`src/rtl/mem_arb_pkg.sv`:
```
// rtl/mem_arb_pkg.sv - shared types and constants for the two-port memory arbiter
package mem_arb_pkg;

  typedef enum logic [1:0] {
    IDLE   = 2'd0,
    ACCESS = 2'd1,
    WAIT   = 2'd2,
    RESP   = 2'd3
  } arb_state_e;

  localparam logic PORT_CPU = 1'b0;
  localparam logic PORT_AUX = 1'b1;

  // Wide enough to hold the largest read latency (4)
  localparam int CNT_W = 3;

endpackage

```
`src/rtl/rr_arb2.sv`:
```
// rtl/rr_arb2.sv - combinational two-way round-robin picker
module rr_arb2
  import mem_arb_pkg::*;
(
  input  logic [1:0] req,
  input  logic       last,
  output logic       win,
  output logic       valid
);

  // A lone requester wins outright; on a tie the port not served last time wins
  always_comb begin
    valid = |req;
    win   = PORT_CPU;
    case (req)
      2'b01:   win = PORT_CPU;
      2'b10:   win = PORT_AUX;
      2'b11:   win = ~last;
      default: win = PORT_CPU;
    endcase
  end

endmodule

```
`src/rtl/mem_arbiter.sv`:
```
// rtl/mem_arbiter.sv - two-port round-robin arbiter and sequencer for a single-port memory
module mem_arbiter
  import mem_arb_pkg::*;
#(
  parameter int ADDR_W  = 16,
  parameter int DATA_W  = 16,
  parameter int MEM_LAT = 2
) (
  input  logic              clk,
  input  logic              reset_n,
  input  logic              p0_read,
  input  logic              p0_write,
  input  logic [ADDR_W-1:0] p0_addr,
  input  logic [DATA_W-1:0] p0_wdata,
  output logic              p0_gnt,
  output logic              p0_done,
  output logic [DATA_W-1:0] p0_rdata,
  input  logic              p1_read,
  input  logic              p1_write,
  input  logic [ADDR_W-1:0] p1_addr,
  input  logic [DATA_W-1:0] p1_wdata,
  output logic              p1_gnt,
  output logic              p1_done,
  output logic [DATA_W-1:0] p1_rdata,
  output logic              mem_en,
  output logic              mem_we,
  output logic [ADDR_W-1:0] mem_addr,
  output logic [DATA_W-1:0] mem_wdata,
  input  logic [DATA_W-1:0] mem_rdata,
  output logic              busy
);

  arb_state_e        state_q, state_d;
  logic              win_q, win_d;
  logic              last_q, last_d;
  logic [CNT_W-1:0]  cnt_q, cnt_d;
  logic              mem_en_q, mem_en_d;
  logic              mem_we_q, mem_we_d;
  logic [ADDR_W-1:0] mem_addr_q, mem_addr_d;
  logic [DATA_W-1:0] mem_wdata_q, mem_wdata_d;
  logic [DATA_W-1:0] p0_rdata_q, p0_rdata_d;
  logic [DATA_W-1:0] p1_rdata_q, p1_rdata_d;

  logic [1:0] arb_req;
  logic       arb_win;
  logic       arb_valid;

  assign arb_req = {p1_read | p1_write, p0_read | p0_write};

  rr_arb2 u_rr_arb2 (
    .req   (arb_req),
    .last  (last_q),
    .win   (arb_win),
    .valid (arb_valid)
  );

  // Sequencer: the memory strobes are loaded on entry to ACCESS and zeroed on
  // every other transition, so they double as the latched request fields
  always_comb begin
    state_d     = state_q;
    win_d       = win_q;
    last_d      = last_q;
    cnt_d       = cnt_q;
    mem_en_d    = 1'b0;
    mem_we_d    = 1'b0;
    mem_addr_d  = '0;
    mem_wdata_d = '0;
    p0_rdata_d  = p0_rdata_q;
    p1_rdata_d  = p1_rdata_q;
    case (state_q)
      IDLE: begin
        if (arb_valid) begin
          win_d       = arb_win;
          mem_en_d    = 1'b1;
          mem_we_d    = (arb_win == PORT_AUX) ? p1_write : p0_write;
          mem_addr_d  = (arb_win == PORT_AUX) ? p1_addr : p0_addr;
          mem_wdata_d = (arb_win == PORT_AUX) ? p1_wdata : p0_wdata;
          state_d     = ACCESS;
        end
      end
      ACCESS: begin
        if (mem_we_q) begin
          state_d = RESP;
        end else begin
          cnt_d   = CNT_W'(MEM_LAT);
          state_d = WAIT;
        end
      end
      WAIT: begin
        cnt_d = cnt_q - CNT_W'(1);
        // Count of 1 marks the cycle in which the memory presents read data
        if (cnt_q == CNT_W'(1)) begin
          if (win_q == PORT_AUX) p1_rdata_d = mem_rdata;
          else                   p0_rdata_d = mem_rdata;
          state_d = RESP;
        end
      end
      RESP: begin
        last_d  = win_q;
        state_d = IDLE;
      end
      default: state_d = IDLE;
    endcase
  end

  // State and datapath registers; reset abandons any in-flight access
  always_ff @(posedge clk or negedge reset_n) begin
    if (!reset_n) begin
      state_q     <= IDLE;
      win_q       <= PORT_CPU;
      last_q      <= PORT_AUX;
      cnt_q       <= '0;
      mem_en_q    <= 1'b0;
      mem_we_q    <= 1'b0;
      mem_addr_q  <= '0;
      mem_wdata_q <= '0;
      p0_rdata_q  <= '0;
      p1_rdata_q  <= '0;
    end else begin
      state_q     <= state_d;
      win_q       <= win_d;
      last_q      <= last_d;
      cnt_q       <= cnt_d;
      mem_en_q    <= mem_en_d;
      mem_we_q    <= mem_we_d;
      mem_addr_q  <= mem_addr_d;
      mem_wdata_q <= mem_wdata_d;
      p0_rdata_q  <= p0_rdata_d;
      p1_rdata_q  <= p1_rdata_d;
    end
  end

  assign p0_gnt    = (state_q == ACCESS) && (win_q == PORT_CPU);
  assign p1_gnt    = (state_q == ACCESS) && (win_q == PORT_AUX);
  assign p0_done   = (state_q == RESP) && (win_q == PORT_CPU);
  assign p1_done   = (state_q == RESP) && (win_q == PORT_AUX);
  assign p0_rdata  = p0_rdata_q;
  assign p1_rdata  = p1_rdata_q;
  assign mem_en    = mem_en_q;
  assign mem_we    = mem_we_q;
  assign mem_addr  = mem_addr_q;
  assign mem_wdata = mem_wdata_q;
  assign busy      = (state_q != IDLE);

endmodule

```
`config.mk`:
```
export PLATFORM = ihp-sg13g2
export DESIGN_NAME = mem_arbiter
export DESIGN_NICKNAME = d
export VERILOG_FILES = /design/src/rtl/mem_arb_pkg.sv /design/src/rtl/rr_arb2.sv /design/src/rtl/mem_arbiter.sv
export SDC_FILE = /design/constraint.sdc
export NUM_CORES = 1
export LEC_CHECK = 0
export BUFFER_PORTS_ARGS = -buffer_cell sg13g2_buf_2
export CAP_MARGIN = 20
export CORE_MARGIN = 30
export CORE_UTILIZATION = 45
export CTS_BUF_LIST = sg13g2_buf_16
export DETAILED_ROUTE_END_ITERATION = 7
export GPL_ROUTABILITY_DRIVEN = 0
export PLACE_DENSITY = 0.78
export SETUP_SLACK_MARGIN = 0.3
export SYNTH_ARGS = -nofsm -noshare
export SYNTH_HDL_FRONTEND = slang
export SYNTH_SLANG_ARGS = --single-unit
export TNS_END_PERCENT = 10
```
`constraint.sdc`:
```
create_clock -name clk -period 0.85 [get_ports clk]
set_input_delay 0.17 -clock clk [delete_from_list [all_inputs] [get_ports clk]]
set_output_delay 0.17 -clock clk [all_outputs]
set_load 0.02 [all_outputs]
```
# == Word level (Yosys, flattened, before mapping) ==
# Index checks and enable logic that the tools add are counted.
# word_totals
output_inout_bits,71
register_bits,73
in_bits,86
# op_classes
addsub,1
muxes,18
bitwise,4
eq_ne,9
n_reduce_logical,13
# ops
op,n
$mux 16,6
$eq 2x2->1 const B,4
$pmux 2 s4,1
$mux 1,6
$ne 2x2->1 const B,3
$pmux 3 s2,1
$reduce_and 2->1,3
$reduce_and 3->1,2
$logic_and 1x1->1,4
$mux 2,2
$reduce_bool 2->1,2
$eq 3x1->1 const B,1
$mux 3,1
$sub 3x1->3 const B,1
$eq 2x1->1 const B,1
$logic_not 2->1,1
$not 1->1,2
$or 1x1->1,2
$pmux 1 s2,1
$reduce_or 2->1,1

# == Logic depth before layout (Yosys ltp) ==
# Gate-level depths: netlist (run 1).
# depth
ltp_word,6
ltp_mapped,6
depth_no_buf,3

# == Modules after synthesis ==
# Synthesis (run 1) repeated with hierarchy kept, for this count alone.
# unflattened
cells_unflattened,264
hier_area_um2,5633.6
# by_module_without_submodules
module,instances,cells_each,area_each_um2
mem_arbiter,1,261,5610.0
rr_arb2,1,3,23.6

# == Worst setup path after synthesis (run 1) ==
# OpenSTA, ideal clock, no wires.
# synth_path
path_type,reg2reg
from,register cnt_q[0]
to,"register p1_rdata_q[10], in the netlist p1_rdata[10]"
n_path_buf,2
stages_incl_launch_ff,6
arrival_time_ns,0.803
synth_period_minus_slack_ns,0.926
setup_slack_ns,-0.076
setup_ns,0.122
path_cell_list,dfrbpq_1 > and2_1 > and4_1 > buf_8 > buf_8 > mux2_1
# synth_via
elab_chain_len,2
# synth_rtl
element,line_no,text
start: declaration,mem_arbiter.sv:36,"logic [CNT_W-1:0] cnt_q, cnt_d;"
start signal: assignment,mem_arbiter.sv:123,cnt_q <= cnt_d;
$eq 3x1->1,mem_arbiter.sv:92,if (cnt_q == CNT_W'(1)) begin
$reduce_and 3->1 (no line),--,
end signal: assignment,mem_arbiter.sv:129,p1_rdata_q <= p1_rdata_d;
end: declaration,mem_arbiter.sv:42,"logic [DATA_W-1:0] p1_rdata_q, p1_rdata_d;"
# No other way between the ends.
# A chain may end at the register's enable or synchronous reset.

# == Worst setup path after layout (run 1) ==
# layout_path
from,register state_q[0]
to,"register mem_wdata_q[7], in the netlist mem_wdata[7]"
# layout_via
elab_chain_len,2
# layout_rtl
element,line_no,text
start: declaration,mem_arbiter.sv:33,"arb_state_e state_q, state_d;"
start signal: assignment,mem_arbiter.sv:120,state_q <= state_d;
$logic_not 2->1,mem_arbiter.sv:70,case (state_q)
$mux 16,mem_arbiter.sv:70,
named net mem_wdata_d[7],mem_arbiter.sv:40,"logic [DATA_W-1:0] mem_wdata_q, mem_wdata_d;"
end signal: assignment,mem_arbiter.sv:127,mem_wdata_q <= mem_wdata_d;
end: declaration,mem_arbiter.sv:40,
# The timed path passes the listed nets, and every way through them passes these cells.

==> results of run 1 <==
-- layout make-up --
| type | count | area (um2) |
|---|---|---|
| Clock buffer | 17 | 771.1 |
| Clock inverter | 14 | 76.20 |
| Fill cell | 549 | 3825 |
| Inverter | 5 | 41.73 |
| Multi-Input combinational cell | 169 | 2388 |
| Sequential cell | 73 | 3607 |
| Timing Repair Buffer | 245 | 3353 |
-- power by group through the flow --
stage | clock, mW | sequential [mW] | combinational (mW)
6_report | 4.11 | 7.32 | 7.25
3_3_place_gp | 0 | 7.12 | 5.53
2_1_floorplan | 0 | 7.86 | 2.41
3_5_place_dp | 0 | 7.16 | 5.67
4_1_cts | 4.17 | 7.30 | 6.96
5_1_grt | 4.31 | 7.43 | 7.65
-- routing by layer --
layer | up-vias | GRT usage, % | routed length (um) | part of all wire, %
Metal1 | 1524 | - | - | -
Metal5 | - | 0 | 0 | 0
Metal2 | 1317 | 15.99 | 8533 | 50
Metal3 | 26 | 11.82 | 8290 | 49
Metal4 | 0 | 0 | 109 | 0.64
-- what timing repair did --
| action | 4_1_cts | 5_1_grt |
|---|---|---|
| pin swaps | 7 | 14 |
| setup endpoints to repair | 144 | 145 |
| setup buffers | 7 | 4 |
| resized for setup | 78 | 25 |
-- cells in the final DEF, fill, tap and decap left out --
cell,n
buf_4,14
buf_2,137
dfrbpq_1,56
nand3_1,2
nor3_2,1
and3_1,64
mux2_1,65
or4_1,1
nand2b_1,2
or2_1,2
and3_2,1
a21oi_2,1
nor2_1,5
a22oi_1,3
buf_16,26
buf_8,54
buf_1,31
a221oi_1,1
inv_2,1
nor2_2,3
inv_1,17
inv_8,1
a21oi_1,3
and2_1,4
dfrbpq_2,17
nor3_1,2
nand2_1,3
o21ai_1,4
nor2b_2,1
and4_1,1
-- final timing paths --
| path | endpoint | cells after the start | from |
|---|---|---|---|
| max reg2reg | mem_wdata[7] | 7 | state_q[0] |
| max in group asynchronous | p1_rdata[6] | 3 | reset_n |
| min reg2reg | p0_rdata[14] | 1 | p0_rdata[14] |
| min | p1_rdata[10] | 2 | mem_rdata[10] |
| max | mem_wdata[7] | 7 | state_q[0] |
| min in group asynchronous | mem_addr[6] | 2 | reset_n |
-- registers in the layout (all words and copies together), names as in the netlist --
name	flops
p0_rdata	16
win_q	1
mem_addr	16
state_q	2
mem_en	1
p1_rdata	16
last_q	1
cnt_q	3
mem_we	1
mem_wdata	16
-- stage by stage --
stage	util [%]	setup WS (ns)
finish	72.80	-0.1096
detailed placement	60.13	-0.2940
global placement	60.08	-0.1517
floorplan	-	-0.05349
CTS	71.47	-0.1249
global route	72.80	-0.1541
-- cells by family (layout without fill, tap and decap cells) --
group                  after synthesis  in the layout  synth area share [%]
muxes                               65             65                 18.05
buffers and inverters               29            281                 8.998
DFF                                 73             73                 54.74
AOI/OAI and AO/OA                   12             12                 1.914
and+or+nand+nor                     92             92                 16.30
-- worst max-delay path: stages (launching register included) --
cell      delay, ns
dfrbpq_2       0.20
nor2_2         0.08
buf_8          0.09
buf_4          0.11
buf_8          0.09
buf_16         0.07
and3_1         0.12
mux2_1         0.10
==> qor.yml, run 1 <==
routing:
  wl_um: 16930
  wire_per_inst_um: 32.38
  via_count: 2867
  final_antenna_net_count: 0
  first_iter_violations: 124
  post_drt_via_cell_ratio: 5.482
  drc_errors: 0
  dr.pass1.iters: 4
floorplan:
  num_rows: 31
  io_pins: 157
  die_y_um: 180.5
  num_tap_cells: 0
  die_x_um: 180.5
  start_util_pct: 46.46
  die_area_um2: 32580
  coreArea_um2: 14060
power_and_ir_drop:
  p_int_mw: 14.14
  leakage_nw: 367.8
  p_total_mw: 18.68
  clockPowerShare_pct: 22.0
  seqPwrFrac_pct: 39.2
  p_per_area_nw_per_um2: 1825
  combPwrFrac_pct: 38.8
  p_switching_mw: 4.537
  vdd_drop_max_mv: 26.86
  swShare_pct: 24.29
setup_path:
  crit_fanout: 8
  rrSetupSlack_ns: -0.11
  cp_data_required_time_ns: 0.94
  crit_path_start_kind: "register"
  cp.arrival_ns: 1.05
  critPathKind: "register to register"
  worstSetupEndpointType: "register"
hold_path:
  holdCritPathClass: "input port to register"
final_layout:
  syn2layout_area_growth_pct: 56.68
  num_antenna_cells: 0
  nets: 597
  stdcell_area_um2: 10240
  finalNonFillerCells: 523
  drive_gt1_share_pct: 49.14
placement:
  place_hpwl_um: 13690
  dp.cells: 481
  portBuffers: 156
  placed_area_um2: 8455
clocking:
  root_buffer: "buf_16"
  hold_buffers: 0
  clk_latency_ns: 0.21
  h-tree-depth: 4
  cts_buffer_depth: 2
  tritoncts: "done"
  cts_made_buffers: 17
  clkTransAtPathRegs_ns: 0.02
  clkSinkCount: 73
logic_synthesis:
  synth_cell_types: 25
  syn_area_um2: 6534
  ys_seq_elements: 73
  synth.most_common_cell: "dfrbpq_1"
  post-synth-top-area-cell: "dfrbpq_1"
  synthFlopType: "dfrbpq_1"
  synth_area_leaders: "dfrbpq_1 (55%), mux2_1 (18%), and3_1 (13%)"
  yosys_warnings: 1
  synth_top_area_share_pct: 54.74
  synth_common_cells: "dfrbpq_1 (73), and3_1 (65), mux2_1 (65)"
  ys_seq_area_share_pct: 54.74
  syn_inst: 271
  avgSynthCellArea_um2: 24.11
  synth_nets: 357
sta:
  setup_ws_ns: -0.1096
  setup_viol: 68
  setup_tns_ns: -3.773
  rsz0062_at_grt: "true"
  clock_skew_ns: 0.005512
  min_period_over_period_pct: 112.9
  slew_headroom_pct: 92.22
  finalHoldViolCount: 0
  min_period_ns: 0.9596
  finalMaxSlewViolations: 0
  tightest_slew_ns: 0.1951
  max_clock_freq_ghz: 1.042
  drv_fanout: 1
  holdWs_ns: 0.1565
global_routing:
  antenna_found_initial: 0
  grt_overflow: 0
  grtUsageTotal_pct: 6.847
  grt_pass1_wl_um: 24210
  first_global_vias: 3035
  grt_max_degree: 17
status:
  status: "finished with violations"
  violations: "fanout limit, setup timing"
flow_run:
  max-cap-violations: 0
Power figures use the tool's default switching activity.
==> inputs of run 2 (changes only) <==
--- a/config.mk
+++ b/config.mk
@@ -10,3 +10,3 @@
 export CORE_MARGIN = 30
-export CORE_UTILIZATION = 45
+export CORE_UTILIZATION = 54
 export CTS_BUF_LIST = sg13g2_buf_16
@@ -14,3 +14,3 @@
 export GPL_ROUTABILITY_DRIVEN = 0
-export PLACE_DENSITY = 0.78
+export PLACE_DENSITY = 0.88
 export SETUP_SLACK_MARGIN = 0.3
==> constraint.sdc (replaced) <==
create_clock -name clk -period 1.19 [get_ports clk]
set_input_delay 0.1785 -clock clk [delete_from_list [all_inputs] [get_ports clk]]
set_output_delay 0.1785 -clock clk [all_outputs]
set_load 0.02 [all_outputs]
==> run 2 against run 1 <==
Compared with the run above:
- the run ends with fanout limit unresolved
- via count down 3.1%
- flip-flop and latch count unchanged
- clock power down 29%
- final area down 12%
- critical path depth down 3
- fmax down 4.7%
- critical endpoint is now p1_rdata[5]
==> qor.yml, run 2 (synthesis gave the netlist of run 1 again) <==
sta:
  setup_tns_ns: 0  # was -3.773 ns
  min_period_over_period_pct: 84.59  # was 112.9%
  finalHoldViolCount: 0  # unchanged
  slew_headroom_pct: 90.85  # was 92.22%
  max_clock_freq_ghz: 0.9934  # was 1.042 GHz
  clock_skew_ns: 0.008017  # was 0.005512 ns
  finalMaxSlewViolations: 0  # unchanged
  rsz0062_at_grt: "true"  # unchanged
  holdWs_ns: 0.1642  # was 0.1565 ns
  drv_fanout: 1  # unchanged
  tightest_slew_ns: 0.2295  # was 0.1951 ns
  setup_viol: 0  # was 68
  min_period_ns: 1.007  # was 0.9596 ns
final_layout:
  layout_common_cells: "buf_2 (168), dfrbpq_1 (70), and3_1 (65), mux2_1 (65), buf_1 (37)"  # was buf_2 (137), mux2_1 (65), and3_1 (64)
  final_util_pct: 74.86  # was 72.80%
  fill_cells: 464  # was 549
  nets: 572  # was 597
  finalNonFillerCells: 499  # was 523
  layout_commonest_cell: "buf_2"  # unchanged
  drive_gt1_share_pct: 41.48  # was 49.14%
  multi_input_area_um2: 2375  # was 2388 um2
  num_antenna_cells: 0  # unchanged
  regArea_um2: 3582  # was 3607 um2
  syn2layout_area_growth_pct: 37.46  # was 56.68%
routing:
  post_drt_via_cell_ratio: 5.569  # was 5.482
  first_iter_violations: 156  # was 124
  wl_um: 15990  # was 16930 um
  wl_metal3_um: 7757  # was 8290 um
  dr.pass1.iters: 4  # unchanged
  via_count: 2779  # was 2867
  final_antenna_net_count: 0  # unchanged
  drc_errors: 0  # unchanged
  wire_per_inst_um: 32.04  # was 32.38 um
  wl_metal2_um: 8030  # was 8533 um
  metal4WireLength_um: 199  # was 109 um
status:
  status: "finished with violations"  # unchanged
  violations: "fanout limit"  # was fanout limit, setup timing
global_routing:
  grtUsageTotal_pct: 7.223  # was 6.847%
  first_global_vias: 2943  # was 3035
  grt_pass1_wl_um: 22260  # was 24210 um
  antenna_found_initial: 0  # unchanged
  grt_overflow: 0  # unchanged
  grt_max_degree: 17  # unchanged
flow_run:
  max-cap-violations: 0  # unchanged
power_and_ir_drop:
  clockPowerShare_pct: 25.1  # was 22.0%
  p_total_mw: 11.69  # was 18.68 mW
  p_int_mw: 8.730  # was 14.14 mW
  p_per_area_nw_per_um2: 1301  # was 1825 nW/um2
  vdd_drop_max_mv: 14.25  # was 26.86 mV
  leakage_nw: 281.3  # was 367.8 nW
  p_switching_mw: 2.956  # was 4.537 mW
  seqPwrFrac_pct: 44.0  # was 39.2%
  swShare_pct: 25.30  # was 24.29%
  combPwrFrac_pct: 30.9  # was 38.8%
setup_path:
  critPathKind: "register to register"  # unchanged
  cp.arrival_ns: 1.10  # was 1.05 ns
  cp_data_required_time_ns: 1.28  # was 0.94 ns
  crit_path_start_kind: "register"  # unchanged
  cpPeakStageDelay_ns: 0.27  # was 0.20 ns
  crit_fanout: 5  # was 8
  worstSetupEndpointType: "register"  # unchanged
  crit_family: "simple AND/OR/NAND/NOR gates"  # was buffers and inverters
  slowest_stage: "and4_2"  # was dfrbpq_2
  cp_num_buf_inv: 1  # was 4
  cp_cell_sequence: "and2_1 -> and4_2 -> buf_1 -> mux2_1"  # was nor2_2 -> buf_8 -> buf_4 -> buf_8 -> buf_16 -> and3_1 -> mux2_1
clocking:
  clkTransAtPathRegs_ns: 0.02  # about the same
  tritoncts: "done"  # unchanged
  cts_buffer_depth: 2  # unchanged
  clkSinkCount: 73  # unchanged
  h-tree-depth: 4  # unchanged
  clk_latency_ns: 0.21  # about the same
  cts_made_buffers: 17  # unchanged
  root_buffer: "buf_16"  # unchanged
floorplan:
  io_pins: 157  # unchanged
  start_util_pct: 54.46  # was 46.46%
  die_y_um: 170.0  # was 180.5 um
  coreArea_um2: 12000  # was 14060 um2
  num_rows: 29  # was 31
  num_tap_cells: 0  # unchanged
  die_x_um: 170.0  # was 180.5 um
  die_area_um2: 28900  # was 32580 um2
placement:
  dp.cells: 455  # was 481
  portBuffers: 156  # unchanged
  place_hpwl_um: 13130  # was 13690 um
hold_path:
  holdCritPathClass: "input port to register"  # unchanged
==> run 2: cell count changes in the layout (fill, tap and decap cells not counted), sizes merged <==
cell,previous run,this run
inv,19,20
buf,262,237
==> run 2: cell type report <==
cell class | instances | share of cell area [%]
Timing Repair Buffer | 220 | 23.88
Clock buffer | 17 | 8.586
Sequential cell | 73 | 39.88
Inverter | 5 | 0.3030
Multi-Input combinational cell | 169 | 26.44
Clock inverter | 15 | 0.9091
==> run 2: worst paths after layout <==
| path | start | slack [ns] | cells after the start | endpoint |
|---|---|---|---|---|
| worst max-delay path | cnt_q[0] | 0.18 | 4 | p1_rdata[5] |
| worst min-delay path | mem_rdata[1] | 0.16 | 2 | p1_rdata[1] |
| worst max register to register | cnt_q[0] | 0.18 | 4 | p1_rdata[5] |
| worst min register to register | p1_rdata[1] | 0.31 | 1 | p1_rdata[1] |
| max in group asynchronous | reset_n | 0.62 | 3 | mem_wdata[11] |
| min in group asynchronous | reset_n | 0.19 | 1 | state_q[0] |
==> run 2: repair_timing <==
action	4_1_cts	5_1_grt
pin swaps	1	4
hold buffers	0	0
resized for setup	8	11
setup buffers	6	6
endpoints found under the setup margin	70	73
==> run 2: per-layer routing <==
metal   share of wire, %  up-vias  track usage, %
Metal4               1.2        0         0.03119
Metal1                 -     1463               -
Metal5                 0        -               0
Metal3                49       35           12.44
Metal2                50     1281           16.87
==> run 2: power groups by stage <==
stage	Combinational, mW	Clock [mW]	Sequential (mW)
6_report	3.62	2.93	5.14
5_1_grt	3.89	3.07	5.22
4_1_cts	3.48	2.97	5.14
3_5_place_dp	3.38	0	5.16
3_3_place_gp	3.30	0	5.12
2_1_floorplan	1.72	0	5.61
==> run 2: per-stage QoR <==
stage | setup slack (ns) | instance area, um2
floorplan | 0.2780 | 6563
global placement | 0.09924 | 7871
detailed placement | 0.06297 | 7871
CTS | 0.1950 | 8820
global route | 0.1176 | 8981
finish | 0.1833 | 8981
==> inputs of run 3 (changes only) <==
Settings changed: CORE_UTILIZATION 54 to 45, PLACE_DENSITY 0.88 to 0.78.
Clock period 1.19 ns to 0.8 ns, I/O delays scaled along.
==> run 3 against run 2 <==
Compared with the run above:
- the run ends with fanout limit, setup timing unresolved
- sequential power is 52% higher
- worst hold slack got worse by 0.065 ns
- total power up 69%
- flip-flop and latch count stayed put
- combinational power is 110% higher
- clock-buffer cell count stayed put
- global-route usage down 0.24 points
- die area increased by 13%
- via count rose by 3.9%
- critical endpoint is now mem_wdata[14]
- largest cell class unchanged
==> qor.yml, run 3 (synthesis gave the netlist of run 1 again) <==
status:
  status: "finished with violations"  # unchanged
  violations: "fanout limit, setup timing"  # was fanout limit
power_and_ir_drop:
  p_switching_mw: 4.890  # was 2.956 mW
  swShare_pct: 24.73  # was 25.30%
  leakage_nw: 368.5  # was 281.3 nW
  vdd_drop_max_mv: 19.96  # was 14.25 mV
  p_int_mw: 14.89  # was 8.730 mW
  combPwrFrac_pct: 38.2  # was 30.9%
  seqPwrFrac_pct: 39.5  # was 44.0%
  p_per_area_nw_per_um2: 1950  # was 1301 nW/um2
  clockPowerShare_pct: 22.2  # was 25.1%
floorplan:
  start_util_pct: 46.46  # was 54.46%
  die_x_um: 180.5  # was 170.0 um
  coreArea_um2: 14060  # was 12000 um2
  die_area_um2: 32580  # was 28900 um2
  die_y_um: 180.5  # was 170.0 um
  num_tap_cells: 0  # unchanged
  io_pins: 157  # unchanged
  num_rows: 31  # was 29
routing:
  post_drt_via_cell_ratio: 5.565  # was 5.569
  wl_um: 17360  # was 15990 um
  final_antenna_net_count: 0  # unchanged
  dr.pass1.iters: 4  # unchanged
  via_count: 2888  # was 2779
  drc_errors: 0  # unchanged
  first_iter_violations: 120  # was 156
  wire_per_inst_um: 33.45  # was 32.04 um
placement:
  placed_area_um2: 8328  # was 7871 um2
  portBuffers: 156  # unchanged
  place_hpwl_um: 13670  # was 13130 um
  dp.cells: 478  # was 455
setup_path:
  r2r-start: "state_q[0]"  # was cnt_q[0]
  cp.arrival_ns: 1.03  # was 1.10 ns
  crit_fanout: 4  # was 5
  worstSetupEndpointType: "register"  # unchanged
  cp_data_required_time_ns: 0.89  # was 1.28 ns
  cp-startpoint: "state_q[0]"  # was cnt_q[0]
  crit_path_start_kind: "register"  # unchanged
  critPathKind: "register to register"  # unchanged
clocking:
  cts_buffer_depth: 2  # unchanged
  cts_made_buffers: 17  # unchanged
  clk_latency_ns: 0.22  # was 0.21 ns
  h-tree-depth: 4  # unchanged
  root_buffer: "buf_16"  # unchanged
  tritoncts: "done"  # unchanged
  clkTransAtPathRegs_ns: 0.03  # was 0.02 ns
  clkSinkCount: 73  # unchanged
global_routing:
  first_global_vias: 3142  # was 2943
  antenna_found_initial: 0  # unchanged
  grtUsageTotal_pct: 6.985  # was 7.223%
  grt_pass1_wl_um: 24710  # was 22260 um
  grt_max_degree: 17  # unchanged
  grt_overflow: 0  # unchanged
sta:
  clock_skew_ns: 0.02169  # was 0.008017 ns
  drv_fanout: 1  # unchanged
  finalHoldViolCount: 0  # unchanged
  tightest_slew_ns: 0.2350  # was 0.2295 ns
  slew_headroom_pct: 90.63  # was 90.85%
  finalMaxSlewViolations: 0  # unchanged
  setup_ws_ns: -0.1437  # was 0.1833 ns
  min_period_over_period_pct: 118.0  # was 84.59%
  max_clock_freq_ghz: 1.060  # was 0.9934 GHz
  rsz0062_at_grt: "true"  # unchanged
  setup_viol: 72  # was 0
  min_period_ns: 0.9437  # was 1.007 ns
final_layout:
  stdcell_area_um2: 10140  # was 8981 um2
  finalNonFillerCells: 519  # was 499
  fill_cells: 570  # was 464
  final_util_pct: 72.12  # was 74.86%
  regArea_um2: 3616  # was 3582 um2
  drive_gt1_share_pct: 49.71  # was 41.48%
  num_antenna_cells: 0  # unchanged
  syn2layout_area_growth_pct: 55.21  # was 37.46%
  multi_input_area_um2: 2397  # was 2375 um2
  layout_common_cells: "buf_2 (134), and3_1 (65), mux2_1 (65)"  # was buf_2 (168), dfrbpq_1 (70), and3_1 (65), mux2_1 (65), buf_1 (37)
  nets: 592  # was 572
  layout_commonest_cell: "buf_2"  # unchanged
hold_path:
  holdCritPathClass: "input port to register"  # unchanged
  min-delay-start: "mem_rdata[9]"  # was mem_rdata[1]
flow_run:
  max-cap-violations: 0  # unchanged
run 3: cell types whose count changed in the layout (fill, tap and decap cells not counted), moves of 6 or more:
cell | before | now
dfrbpq_1 | 70 | 51
buf_8 | 8 | 60
buf_2 | 168 | 134
buf_1 | 37 | 30
dfrbpq_2 | 3 | 22
buf_4 | 5 | 11
run 3: layer usage:
| layer | vias to the layer above | global-route usage, % | routed length, um |
|---|---|---|---|
| Metal1 | 1514 | - | - |
| Metal2 | 1329 | 16.21 | 8641 |
| Metal3 | 45 | 12.13 | 8505 |
| Metal4 | 0 | 0 | 215 |
| Metal5 | - | 0 | 0 |
run 3: path summary, 6_finish.rpt:
path,to,slack [ns],depth (start not counted)
min in group asynchronous,p1_rdata[2],0.14,1
setup / recovery,mem_wdata[14],-0.14,6
hold reg to reg,p0_rdata[14],0.31,1
max in group asynchronous,p0_rdata[7],0.35,2
setup reg to reg,mem_wdata[14],-0.14,6
hold / removal,p1_rdata[9],0.1,2
run 3: cell type report:
class	count	share of cell area [%]
multi-input cells	169	23.64
clock buffers	17	7.604
inverters	5	0.3936
repair buffers	240	31.90
flip-flops and latches	73	35.66
clock inverters	15	0.8052
run 3: repair_timing:
| action | CTS | global route |
|---|---|---|
| hold buffers | 0 | 0 |
| pin swaps | 18 | 23 |
| setup buffers | 9 | 0 |
| gates resized for setup | 80 | 22 |
| endpoints found under the setup margin | 144 | 144 |
run 3: power by group through the flow:
stage	clock, mW	sequential [mW]	combinational, mW
after floorplan	0	8.35	2.56
after global routing	4.64	7.93	7.99
after CTS	4.45	7.78	7.34
final	4.40	7.82	7.56
after global placement	0	7.55	5.49
after detailed placement	0	7.62	5.60
run 3: metrics by stage:
stage	setup slack, ns	setup TNS (ns)	hold WS [ns]	power [mW]
2_1_floorplan	-0.08503	-3.034	0.2170	10.91
3_3_place_gp	-0.2242	-9.840	0.3073	13.04
3_5_place_dp	-0.2448	-10.75	0.3084	13.22
4_1_cts	-0.1379	-6.877	0.08445	19.57
5_1_grt	-0.2780	-12.41	0.04071	20.56
6_report	-0.1437	-7.573	0.09943	19.78
run 3: worst max-delay path, stage by stage (launching register included):
cell and delay (ns):
dfrbpq_2 0.20, nor2_2 0.12, buf_8 0.12, buf_16 0.07, buf_8 0.06, and3_1 0.13
mux2_1 0.10
